$ cat config.mk
export PLATFORM = asap7
export DESIGN_NAME = mips32_prog_loader
export DESIGN_NICKNAME = d
export VERILOG_FILES = /design/src/rtl/mips32_prog_loader.sv
export SDC_FILE = /design/constraint.sdc
export NUM_CORES = 1
export LEC_CHECK = 0
export ABC_AREA = 0
export BUFFER_PORTS_ARGS = -buffer_cell BUFx2_ASAP7_75t_R
export CAP_MARGIN = 15
export CORE_MARGIN = 1
export CORE_UTILIZATION = 52
export CORNER = TC
export DETAILED_ROUTE_END_ITERATION = 10
export PLACE_DENSITY = 0.87
export RECOVER_POWER = 25
export SLEW_MARGIN = 20
export SYNTH_ARGS = -nofsm -noshare
export SYNTH_HDL_FRONTEND = slang
export SYNTH_SLANG_ARGS = --single-unit
export TNS_END_PERCENT = 1
$ cat constraint.sdc
# times in ps, capacitances in fF
create_clock -name clk1 -period 256 [get_ports clk1]
set_input_delay 25.6 -clock clk1 [delete_from_list [all_inputs] [get_ports clk1]]
set_output_delay 25.6 -clock clk1 [all_outputs]
set_load 1 [all_outputs]
$ cat src/rtl/mips32_prog_loader.sv
// mips32_prog_loader
//
// Boot-time program loader for the MIPS32 pipelined core. A byte stream
// arrives over a valid/ready port: a header byte N (word count, 1..255),
// then 4*N payload bytes (big-endian words, first byte -> bits 31:24) and,
// when LOADER_CHECKSUM_EN is defined, one trailing checksum byte. It is the
// 8-bit sum of all payload bytes. Each assembled word is written into
// instruction memory at (BASE_ADDR + index) mod 2^IM_AW. After the last
// word (and the checksum, if enabled) the core is released with a
// one-cycle cpu_start pulse. cpu_run is then held until the core reports
// cpu_halted.
//
// Optional feature macro: LOADER_CHECKSUM_EN (adds the CHK state, the
// trailing checksum byte and a functional, sticky err output).
//
// Handshake: a byte moves when rx_valid and rx_ready are both high at a
// rising edge of clk1. rx_ready depends only on loader state and rst_n,
// never on rx_valid. A source may insert rx_valid gaps at any point.
//
// Ports:
//   clk1        in   single clock, rising edge
//   rst_n       in   asynchronous active-low reset
//   rx_valid    in   rx_data holds a byte
//   rx_data     in   [7:0] stream byte
//   rx_ready    out  loader accepts a byte this cycle
//   im_we       out  instruction-memory write strobe, one cycle per word
//   im_addr     out  [IM_AW-1:0] write word address
//   im_wdata    out  [31:0] write data
//   cpu_start   out  one-cycle core release pulse
//   cpu_run     out  core may fetch while high
//   cpu_halted  in   core has retired HLT
//   err         out  checksum failure, sticky until reset
//   dbg_state   out  [2:0] current FSM state, for observation only
module mips32_prog_loader #(
    parameter int IM_AW     = 10,
    parameter int BASE_ADDR = 0
) (
    input  logic             clk1,
    input  logic             rst_n,
    input  logic             rx_valid,
    input  logic [7:0]       rx_data,
    output logic             rx_ready,
    output logic             im_we,
    output logic [IM_AW-1:0] im_addr,
    output logic [31:0]      im_wdata,
    output logic             cpu_start,
    output logic             cpu_run,
    input  logic             cpu_halted,
    output logic             err,
    output logic [2:0]       dbg_state
);

    localparam logic [2:0] S_IDLE  = 3'd0;
    localparam logic [2:0] S_LOAD  = 3'd1;
    localparam logic [2:0] S_START = 3'd2;
    localparam logic [2:0] S_RUN   = 3'd3;
`ifdef LOADER_CHECKSUM_EN
    localparam logic [2:0] S_CHK   = 3'd4;
    localparam logic [2:0] S_ERR   = 3'd5;
`endif

    logic [2:0]       state_q,    state_d;
    logic [7:0]       n_q,        n_d;        // words in this program
    logic [7:0]       idx_q,      idx_d;      // words assembled so far
    logic [1:0]       phase_q,    phase_d;    // byte position within word
    logic [23:0]      word_q,     word_d;     // first three bytes of word
    logic             im_we_q,    im_we_d;
    logic [IM_AW-1:0] im_addr_q,  im_addr_d;
    logic [31:0]      im_wdata_q, im_wdata_d;
`ifdef LOADER_CHECKSUM_EN
    logic [7:0]       sum_q,      sum_d;      // running payload byte sum
`endif

    logic             load_done;
    logic             accept;
    logic [IM_AW-1:0] wr_addr;

    // All N words assembled. LOAD spends one more cycle here, with
    // rx_ready low, so that the release step follows the final im_we cycle.
    assign load_done = (idx_q == n_q);

    always_comb begin
        rx_ready = 1'b0;
        if (rst_n) begin
            case (state_q)
                S_IDLE:  rx_ready = 1'b1;
                S_LOAD:  rx_ready = !load_done;
`ifdef LOADER_CHECKSUM_EN
                S_CHK:   rx_ready = 1'b1;
`endif
                default: rx_ready = 1'b0;
            endcase
        end
    end

    assign accept  = rx_valid && rx_ready;
    // The cast truncates the sum, which gives the modulo 2^IM_AW wrap.
    assign wr_addr = IM_AW'(BASE_ADDR) + IM_AW'(idx_q);

    always_comb begin
        state_d    = state_q;
        n_d        = n_q;
        idx_d      = idx_q;
        phase_d    = phase_q;
        word_d     = word_q;
        im_we_d    = 1'b0;
        im_addr_d  = im_addr_q;
        im_wdata_d = im_wdata_q;
`ifdef LOADER_CHECKSUM_EN
        sum_d      = sum_q;
`endif
        case (state_q)
            S_IDLE: begin
                // A zero header is consumed and ignored.
                if (accept && (rx_data != 8'd0)) begin
                    n_d     = rx_data;
                    idx_d   = 8'd0;
                    phase_d = 2'd0;
`ifdef LOADER_CHECKSUM_EN
                    sum_d   = 8'd0;
`endif
                    state_d = S_LOAD;
                end
            end
            S_LOAD: begin
                if (load_done) begin
`ifdef LOADER_CHECKSUM_EN
                    state_d = S_CHK;
`else
                    state_d = S_START;
`endif
                end else if (accept) begin
`ifdef LOADER_CHECKSUM_EN
                    sum_d = sum_q + rx_data;
`endif
                    if (phase_q == 2'd3) begin
                        im_we_d    = 1'b1;
                        im_addr_d  = wr_addr;
                        im_wdata_d = {word_q, rx_data};
                        idx_d      = idx_q + 8'd1;
                        phase_d    = 2'd0;
                    end else begin
                        word_d  = {word_q[15:0], rx_data};
                        phase_d = phase_q + 2'd1;
                    end
                end
            end
`ifdef LOADER_CHECKSUM_EN
            S_CHK: begin
                if (accept) begin
                    state_d = (rx_data == sum_q) ? S_START : S_ERR;
                end
            end
            S_ERR: begin
                state_d = S_ERR;
            end
`endif
            S_START: begin
                state_d = S_RUN;
            end
            S_RUN: begin
                if (cpu_halted) begin
                    state_d = S_IDLE;
                end
            end
            default: begin
                state_d = S_IDLE;
            end
        endcase
    end

    always_ff @(posedge clk1 or negedge rst_n) begin
        if (!rst_n) begin
            state_q    <= S_IDLE;
            n_q        <= 8'd0;
            idx_q      <= 8'd0;
            phase_q    <= 2'd0;
            word_q     <= 24'd0;
            im_we_q    <= 1'b0;
            im_addr_q  <= '0;
            im_wdata_q <= 32'd0;
`ifdef LOADER_CHECKSUM_EN
            sum_q      <= 8'd0;
`endif
        end else begin
            state_q    <= state_d;
            n_q        <= n_d;
            idx_q      <= idx_d;
            phase_q    <= phase_d;
            word_q     <= word_d;
            im_we_q    <= im_we_d;
            im_addr_q  <= im_addr_d;
            im_wdata_q <= im_wdata_d;
`ifdef LOADER_CHECKSUM_EN
            sum_q      <= sum_d;
`endif
        end
    end

    assign im_we     = im_we_q;
    assign im_addr   = im_addr_q;
    assign im_wdata  = im_wdata_q;
    assign cpu_start = (state_q == S_START);
    assign cpu_run   = (state_q == S_RUN);
    assign dbg_state = state_q;
`ifdef LOADER_CHECKSUM_EN
    assign err       = (state_q == S_ERR);
`else
    assign err       = 1'b0;
`endif

endmodule

==> results of run 1 <==
what timing repair did:
item / 4_1_cts / 5_1_grt
setup endpoints to repair: 76 / 83
hold buffers: 16 / 2
pin swaps: 14 / 9
setup buffers: 4 / 0
gates resized for setup: 12 / 11
hold endpoints to repair: 107 / 21
kinds of logic (layout without fill, tap and decap cells):
logic type	count (synthesis)	in the layout	share of synthesized area, %
buffers and inverters	74	189	7.69
AOI/OAI and AO/OA	98	98	17.9
other	2	89	0.152
DFF	85	85	55.9
xor gates and xnor gates	8	8	2.25
and+or+nand+nor	103	103	16.1
routing by layer:
layer	track usage, %	routed length [um]
M3	17.2	542
M4	3.18	133
M5	2.96	42
M7	0	0
M6	0	0
M2	20.7	374
stage by stage:
step                util, %  hold slack (ps)  cells  worst slack (ps)
floorplan                 -             4.44    457             -33.1
global placement       65.2             57.2    610             -14.2
detailed placement     65.2             59.4    610             -15.7
CTS                    68.7            0.459    646             -70.3
global route           69.3            0.530    648             -79.8
finish                 69.3             7.47    648             -69.2
critical path, stage by stage (launching register included):
cell         delay, ps
DFFASRHQNx1         75
XNOR2x2             35
AND4x2              39
BUFx6f              19
BUFx6f              16
NAND3x2             10
AND3x1              18
BUFx3               18
state kept, by name, indices dropped and copies added, names as in the netlist:
signal and cells:
word_q 24, dbg_state 2, n_q 8, im_wdata 32, im_addr 8, phase_q 2, idx_q 8, im_we 1
power groups by stage:
stage | Combinational, mW | Sequential [mW] | Clock (mW)
CTS | 0.701 | 0.771 | 0.219
floorplan | 0.447 | 0.783 | 0
global route | 0.742 | 0.782 | 0.231
finish | 0.705 | 0.771 | 0.219
detailed placement | 0.681 | 0.787 | 0
global placement | 0.671 | 0.783 | 0
path summary, 6_finish.rpt:
kind / from / to / slack [ps] / cells past startpoint
min in group asynchronous: rst_n / idx_q[1] / 18 / 5
min reg2reg: word_q[23] / word_q[23] / 58 / 1
max: idx_q[3] / rx_ready / -69 / 7
min: rx_data[3] / im_wdata[3] / 7 / 4
max in group asynchronous: rst_n / im_addr[2] / 161 / 5
max reg2reg: idx_q[4] / word_q[1] / -48 / 8
cell usage in the layout, fill, tap and decap left out, types with 4 or more instances in the layout:
| master | instances |
|---|---|
| AND2x2 | 9 |
| AND3x1 | 21 |
| AO21x1 | 14 |
| AO32x1 | 4 |
| AOI21x1 | 20 |
| BUFx2 | 82 |
| BUFx3 | 33 |
| BUFx6f | 11 |
| DFFASRHQNx1 | 85 |
| INVx1 | 49 |
| INVx4 | 4 |
| NAND2x1 | 48 |
| NOR2x1 | 4 |
| OA211x2 | 4 |
| OA21x2 | 50 |
| OAI21x1 | 4 |
| OR2x2 | 6 |
| TIEHIx1 | 85 |
| TIELOx1 | 4 |
| XNOR2x2 | 7 |
final cells by class:
class / count / area share, %
Timing Repair Buffer: 122 / 14.7
Inverter: 51 / 3.09
Clock inverter: 5 / 0.979
Tap cell: 76 / 2.98
Tie cell: 89 / 5.23
Clock buffer: 11 / 1.35
Sequential cell: 85 / 43.3
Multi-Input combinational cell: 209 / 28.4
==> impl_metrics.py, run 1 <==
metrics = {
    "power_and_ir_drop": {
        "vdd_drop_max_mv": 8.01,
        "power_mw": 1.69,
        "power.density_nw_per_um2": 22800,
        "internal_power_mw": 1.13,
        "swShare_pct": 33.4,
        "pwr-share-clk_pct": 12.9,
        "p_leak_nw": 56.4,
        "switching_power_mw": 0.566,
        "p_seq_share_pct": 45.5,
        "combPwrFrac_pct": 41.6,
    },
    "timing": {
        "period_needed_ps": 325,
        "setup_tns_ps": -1678,
        "max_freq_ghz": 3.08,
        "setup_viol_count_final": 75,
        "grt_setup_unrepaired": "yes",
        "timing.final.crit_share_pct": 127,
        "slew_headroom_pct": 37.1,
        "worst_slew_pin_slew_ps": 201,
        "hold_violations": 0,
        "fin_ws_ps": -69.2,
        "drv_slew": 0,
        "clock_skew_ps": 6.83,
    },
    "placement": {
        "portBuffers": 57,
        "place_congestion": 0.541,
        "place_area_sq_um": 70.1,
        "dp_hpwl_um": 770,
    },
    "floorplanning": {
        "ios": 62,
        "placement_rows": 38,
        "die_h_um": 12.5,
        "dieArea_sq_um": 157,
        "start_util_pct": 53.6,
        "core_area_sq_um": 107,
        "die_w_um": 12.5,
    },
    "worst_setup_path": {
        "critPathKind": "flip-flop to output pin",
        "cp-end-kind": "output pin",
        "crit_arrival_ps": 300,
        "path_max_fanout": 2,
        "worstPathRequired_ps": 230,
        "startpoint_type": "flip-flop",
    },
    "clocking": {
        "cts_tree": "built",
        "numCtsBuffers": 9,
        "cts_sinks": 85,
        "clock_path_buffers": 2,
        "h-tree-depth": 3,
        "clk_latency_ps": 69,
        "cts-root-buf": "BUFx2",
        "clk_transition_reported_paths_ps": 43,
    },
    "run": {
        "cap_violations": 0,
    },
    "global_route": {
        "grt_pass1_vias": 3660,
        "grt_overflow_total": 0,
        "grt_use_total_pct": 8.88,
        "grt_max_degree": 88,
        "grt_pass1_wl_um": 1760,
    },
    "layout": {
        "seqCellArea_sq_um": 32.2,
        "stdcell_area_sq_um": 74.4,
        "diodes": 0,
        "drive_above_1_share_pct": 39.0,
        "fillers": 492,
        "area_growth_pct": 29.1,
        "multiInputGateArea_sq_um": 21.2,
        "final_nets": 579,
    },
    "synthesis": {
        "synth-warning-count": 1,
        "yosysTopAreaCell": "DFFASRHQNx1",
        "ys_async_sr_fraction_pct": 100,
        "synth_area_sq_um": 57.6,
        "syn_area_per_cell_sq_um": 0.156,
        "synth_cell_types": 32,
        "synth_top_cell_area_share_pct": 55.9,
        "synth.area.top_cells": "DFFASRHQNx1 56%, OA21x2 8.9%, NAND2x1 7.3%",
        "ys_ff_latch": 85,
        "synthCells": 370,
        "yosysMostFrequentCell": "DFFASRHQNx1",
        "synth_ff_type": "DFFASRHQNx1",
        "yosys-top-cells-count": "85 x DFFASRHQNx1, 50 x INVx1, 50 x OA21x2",
        "ys_seq_area_share_pct": 55.9,
    },
    "detailed_routing": {
        "via_per_inst": 6.18,
        "remaining_drc_errors": 0,
        "antenna_left": 0,
        "drt_iter0_drc": 82,
        "dr.pass1.iters": 4,
        "num_vias": 4002,
        "wl_um": 1090,
        "avgRoutedWirePerCell_um": 1.69,
    },
    "hold_path": {
        "hold_path_class": "input port to flip-flop",
    },
    "outcome": {
        "violations": "negative setup slack",
        "status": "complete, but fails checks",
    },
}
(Power assumes the default switching activity.)
==> run 2, diff against run 1 <==
CORE_UTILIZATION = 58   (was 52)
PLACE_DENSITY = 0.91   (was 0.87)
clock period = 320 ps   (was 256 ps; I/O delays follow)
==> run 2 against run 1 <==
The flow finishes with violations (negative hold slack, negative setup slack). Final cell count down 4.2%. Core utilization is 4.1 points higher. Register-to-register slack improved by 47 ps. Worst hold slack got worse by 15 ps. Global-route usage increased by 0.31 points. Flip-flop and latch count is the same. Cell area is 4.9% lower. First-iteration DRC count is 130% higher. Largest power group unchanged.
==> impl_metrics.py, run 2 (synthesized netlist as in run 1, its figures left out) <==
metrics = {
    "timing": {
        "grt_setup_unrepaired": "yes",
        "period_needed_ps": 320,
        "timing.final.crit_share_pct": 100,
        "worst_slew_pin_slew_ps": 178,
        "hold_violations": 5,
        "setup_tns_ps": -0.334,
        "fin_ws_ps": -0.334,
        "drv_slew": 0,
        "setup_viol_count_final": 1,
        "whs_ps": -7.37,
        "max_freq_ghz": 3.12,
        "slew_headroom_pct": 44.2,
        "clock_skew_ps": 6.97,
    },
    "layout": {
        "final_common_cell": "BUFx2",
        "diodes": 0,
        "drive_above_1_share_pct": 36.2,
        "final_nets": 556,
        "multiInputGateArea_sq_um": 21.0,
        "seqCellArea_sq_um": 32.2,
        "largest_reg_flops": 32,
        "area_growth_pct": 22.9,
        "stdcell_count": 621,
        "fillers": 456,
        "stdcell_area_sq_um": 70.8,
        "mostFrequentLayoutCells": "87 x BUFx2, 85 x DFFASRHQNx1, 85 x TIEHIx1",
    },
    "clocking": {
        "cts-root-buf": "BUFx2",
        "clk_latency_ps": 68,
        "numCtsBuffers": 9,
        "h-tree-depth": 3,
        "clock_path_buffers": 2,
        "cts_tree": "built",
        "cts_sinks": 85,
        "clk_transition_reported_paths_ps": 44,
    },
    "global_route": {
        "grt_use_total_pct": 9.19,
        "grt_overflow_total": 0,
        "grt_max_degree": 88,
        "m2_usage_pct": 21.9,
        "grt_pass1_wl_um": 1680,
        "grt_pass1_vias": 3520,
        "grtUsagem3_pct": 17.8,
        "grtUsagem4_pct": 2.88,
        "grt-busiest-layer": "M2",
    },
    "worst_setup_path": {
        "path_max_fanout": 24,
        "critPathKind": "flip-flop to flip-flop",
        "startpoint_type": "flip-flop",
        "worstPathRequired_ps": 372,
        "crit_arrival_ps": 372,
        "cp-end-kind": "flip-flop",
    },
    "detailed_routing": {
        "avgRoutedWirePerCell_um": 1.66,
        "num_vias": 3967,
        "remaining_drc_errors": 0,
        "via_per_inst": 6.39,
        "dr.pass1.iters": 5,
        "antenna_left": 0,
        "drt_iter0_drc": 188,
        "wl_um": 1030,
    },
    "power_and_ir_drop": {
        "vdd_drop_max_mv": 5.91,
        "power.density_nw_per_um2": 18300,
        "power_mw": 1.30,
        "p_leak_nw": 49.1,
    },
    "floorplanning": {
        "core_area_sq_um": 96.6,
        "dieArea_sq_um": 143,
        "die_h_um": 12.0,
        "placement_rows": 36,
        "start_util_pct": 59.7,
        "ios": 62,
        "die_w_um": 12.0,
    },
    "hold_path": {
        "hold_path_class": "input port to asynchronous set/reset pin",
    },
    "run": {
        "cap_violations": 0,
    },
    "placement": {
        "portBuffers": 57,
        "place_area_sq_um": 67.3,
        "place_congestion": 0.546,
        "dp_worst_setup_slack_ps": 16.1,
        "dp_hpwl_um": 718,
        "dp_cells": 579,
    },
    "outcome": {
        "status": "complete, but fails checks",
        "violations": "negative hold slack, negative setup slack",
    },
}
[run 2: cell type report]
type,count,area share [%]
flip-flops and latches,85,45.5
clock buffers,10,1.17
repair buffers,99,11.2
clock inverters,6,0.803
tie cells,89,5.50
well taps,72,2.96
inverters,51,3.17
multi-input cells,209,29.7
[run 2: final timing paths]
| path | from | end | slack, ps | cells after the start |
|---|---|---|---|---|
| min in group clk1 | rx_data[6] | n_q[6] | 4 | 3 |
| min reg2reg | im_addr[0] | im_addr[0] | 57 | 1 |
| max reg2reg | idx_q[5] | im_wdata[13] | -0.3 | 7 |
| max in group asynchronous | rst_n | im_wdata[6] | 261 | 3 |
| max | idx_q[5] | im_wdata[13] | -0.3 | 7 |
| min | rst_n | im_wdata[3] | -7 | 3 |
[run 2: per-stage QoR]
step	utilization, %	hold slack [ps]
global route	73.3	1.11
finish	73.3	-7.37
floorplan	-	10.8
CTS	72.5	0.146
global placement	69.7	58.4
detailed placement	69.7	59.6
[run 2: critical path, stage by stage (launching register included)]
cell,delay (ps)
DFFASRHQNx1,76
XNOR2x2,35
AND4x2,45
AO21x2,31
INVx2,26
BUFx6f,38
NAND2x1,19
OA21x2,24
[run 2: routing by layer]
| metal | vias up | routed length [um] | part of all wire [%] |
|---|---|---|---|
| M1 | 1447 | - | - |
| M4 | 41 | 130 | 13 |
| M6 | 0 | 0 | 0 |
| M5 | 0 | 32 | 3.1 |
| M3 | 312 | 512 | 50 |
| M7 | - | 0 | 0 |
| M2 | 2167 | 353 | 34 |
[run 2: power breakdown]
part           internal [mW]  switching [mW]
registers              0.524          0.0956
logic                  0.283           0.232
clock network         0.0495           0.115
total                  0.856           0.443
[run 2: timing repair]
action,CTS,global route
pin swaps,1,3
setup buffers,0,3
endpoints found under the setup margin,1,26
hold endpoints to repair,102,9
gates cloned,0,0
hold buffers,17,6
gates resized for setup,1,2
==> run 3, diff against run 2 <==
CELL_PAD_IN_SITES_DETAIL_PLACEMENT = 1   (was unset)
CELL_PAD_IN_SITES_GLOBAL_PLACEMENT = 2   (was unset)
CORE_UTILIZATION = 40   (was 58)
HOLD_SLACK_MARGIN = 8.0   (was unset)
==> run 3 against run 2 <==
The run now ends clean. Register-to-register slack better by 13 ps. Clock skew down 2.3 ps. Sequential share of layout area down 0.31 points. Total power up 1.8%. Worst setup slack better by 12 ps. Critical path depth down 2. Final cell count up 2.3%. Via count down 4.6%. Die area up 37%. Clock power up 17%.
==> impl_metrics.py, run 3 (synthesized netlist as in run 1, its figures left out) <==
metrics = {
    "clocking": {
        "cts-root-buf": "BUFx4",
        "clock_path_buffers": 2,
        "clk_transition_reported_paths_ps": 26,
        "cts_tree": "built",
        "numCtsBuffers": 9,
        "cts_sinks": 85,
        "h-tree-depth": 3,
        "clk_latency_ps": 65,
    },
    "global_route": {
        "grt_pass1_vias": 3629,
        "grt_pass1_wl_um": 1830,
        "grt_use_total_pct": 7.45,
        "grt_max_degree": 88,
        "grt_overflow_total": 0,
    },
    "detailed_routing": {
        "avgRoutedWirePerCell_um": 1.77,
        "m2_length_um": 469,
        "remaining_drc_errors": 0,
        "drt_iter0_drc": 98,
        "wl_m4_um": 77,
        "dr_wl_m3_um": 545,
        "dr.pass1.iters": 2,
        "num_vias": 3785,
        "wl_um": 1130,
        "antenna_left": 0,
        "via_per_inst": 5.96,
    },
    "timing": {
        "hold_violations": 0,
        "clock_skew_ps": 4.62,
        "grt_setup_unrepaired": "no",
        "setup_tns_ps": 0,
        "drv_slew": 0,
        "setup_viol_count_final": 0,
        "worst_slew_pin_slew_ps": 154,
        "period_needed_ps": 308,
        "slew_headroom_pct": 51.8,
        "timing.final.crit_share_pct": 96.3,
        "max_freq_ghz": 3.24,
    },
    "floorplanning": {
        "dieArea_sq_um": 196,
        "ios": 62,
        "placement_rows": 44,
        "die_w_um": 14.0,
        "die_h_um": 14.0,
        "start_util_pct": 40.7,
        "core_area_sq_um": 142,
    },
    "placement": {
        "portBuffers": 57,
        "dp_hpwl_um": 780,
        "place_congestion": 0.522,
    },
    "outcome": {
        "status": "finished clean",
    },
    "power_and_ir_drop": {
        "vdd_drop_max_mv": 3.59,
        "p_leak_nw": 49.0,
        "power_mw": 1.32,
        "power.density_nw_per_um2": 18500,
    },
    "worst_setup_path": {
        "crit_arrival_ps": 276,
        "rrSetupSlack_ps": 13,
        "startpoint_type": "flip-flop",
        "worstPathRequired_ps": 288,
        "r2r-end": "im_wdata[29]",
        "critPathKind": "flip-flop to output pin",
        "r2r_start": "idx_q[0]",
        "cp-end-kind": "output pin",
        "r2r_cells": 7,
        "path_max_fanout": 5,
    },
    "layout": {
        "largest_reg_flops": 32,
        "area_growth_pct": 23.7,
        "mostFrequentLayoutCells": "85 x DFFASRHQNx1, 85 x TIEHIx1, 78 x BUFx2",
        "diodes": 0,
        "drive_above_1_share_pct": 36.0,
        "final_nets": 555,
    },
    "hold_path": {
        "hold_path_class": "input port to asynchronous set/reset pin",
    },
    "run": {
        "cap_violations": 0,
    },
}
run 3: layout make-up:
class,instances,area (sq um)
inverters,51,2.25
flip-flops and latches,85,32.2
clock inverters,4,0.379
fillers,977,70.5
tie cells,89,3.89
well taps,88,2.57
clock buffers,11,1.30
repair buffers,98,7.67
multi-input cells,209,21.0
run 3: through the flow:
stage | instances | hold WS (ps) | utilization, % | area [sq um] | setup slack (ps)
detailed placement | 595 | 58.7 | 47.7 | 67.6 | 21.5
finish | 635 | 13.0 | 50.3 | 71.3 | 11.8
floorplan | 457 | 10.8 | - | 61.5 | 29.9
CTS | 630 | 9.14 | 50.0 | 70.9 | 2.35
global route | 635 | 14.6 | 50.3 | 71.3 | 0.692
global placement | 595 | 58.9 | 47.7 | 67.6 | 27.7
run 3: timing repair:
| action | CTS | global route |
|---|---|---|
| hold buffers | 20 | 2 |
| resized for setup | 1 | 1 |
| pin swaps | 1 | 3 |
| setup buffers | 0 | 3 |
| setup endpoints to repair | 1 | 1 |
| endpoints found under the hold margin | 109 | 4 |
run 3: worst max path at each step:
stage	from	endpoint	slack, ps	depth (start not counted)
6_report	idx_q[0]	rx_ready	12	5
5_1_grt	idx_q[0]	rx_ready	0.7	5
4_1_cts	idx_q[0]	rx_ready	2	5
3_5_place_dp	idx_q[0]	im_addr[0]	21	7
3_3_place_gp	idx_q[0]	im_addr[0]	28	7
2_1_floorplan	idx_q[1]	im_addr[6]	30	8
run 3: where the power goes:
| group | internal (mW) | switching (mW) | total (mW) |
|---|---|---|---|
| sequential | 0.526 | 0.0971 | 0.623 |
| clock | 0.0814 | 0.112 | 0.193 |
| combinational | 0.278 | 0.228 | 0.506 |
| total | 0.885 | 0.437 | 1.32 |
run 3: worst max-delay path: stages, from the launching register on:
cell         delay, ps
DFFASRHQNx1         72
XNOR2x2             35
AND4x2              48
NAND3x2             15
AND3x1              22
BUFx3               18
run 3: layer usage:
metal	part of all wire, %	vias to the layer above	track usage, %
M1	-	1445	-
M2	42	2135	17.4
M3	48	161	14.3
M4	6.8	44	2.40
M5	2.9	0	2.61
M6	0	0	0
M7	0	-	0
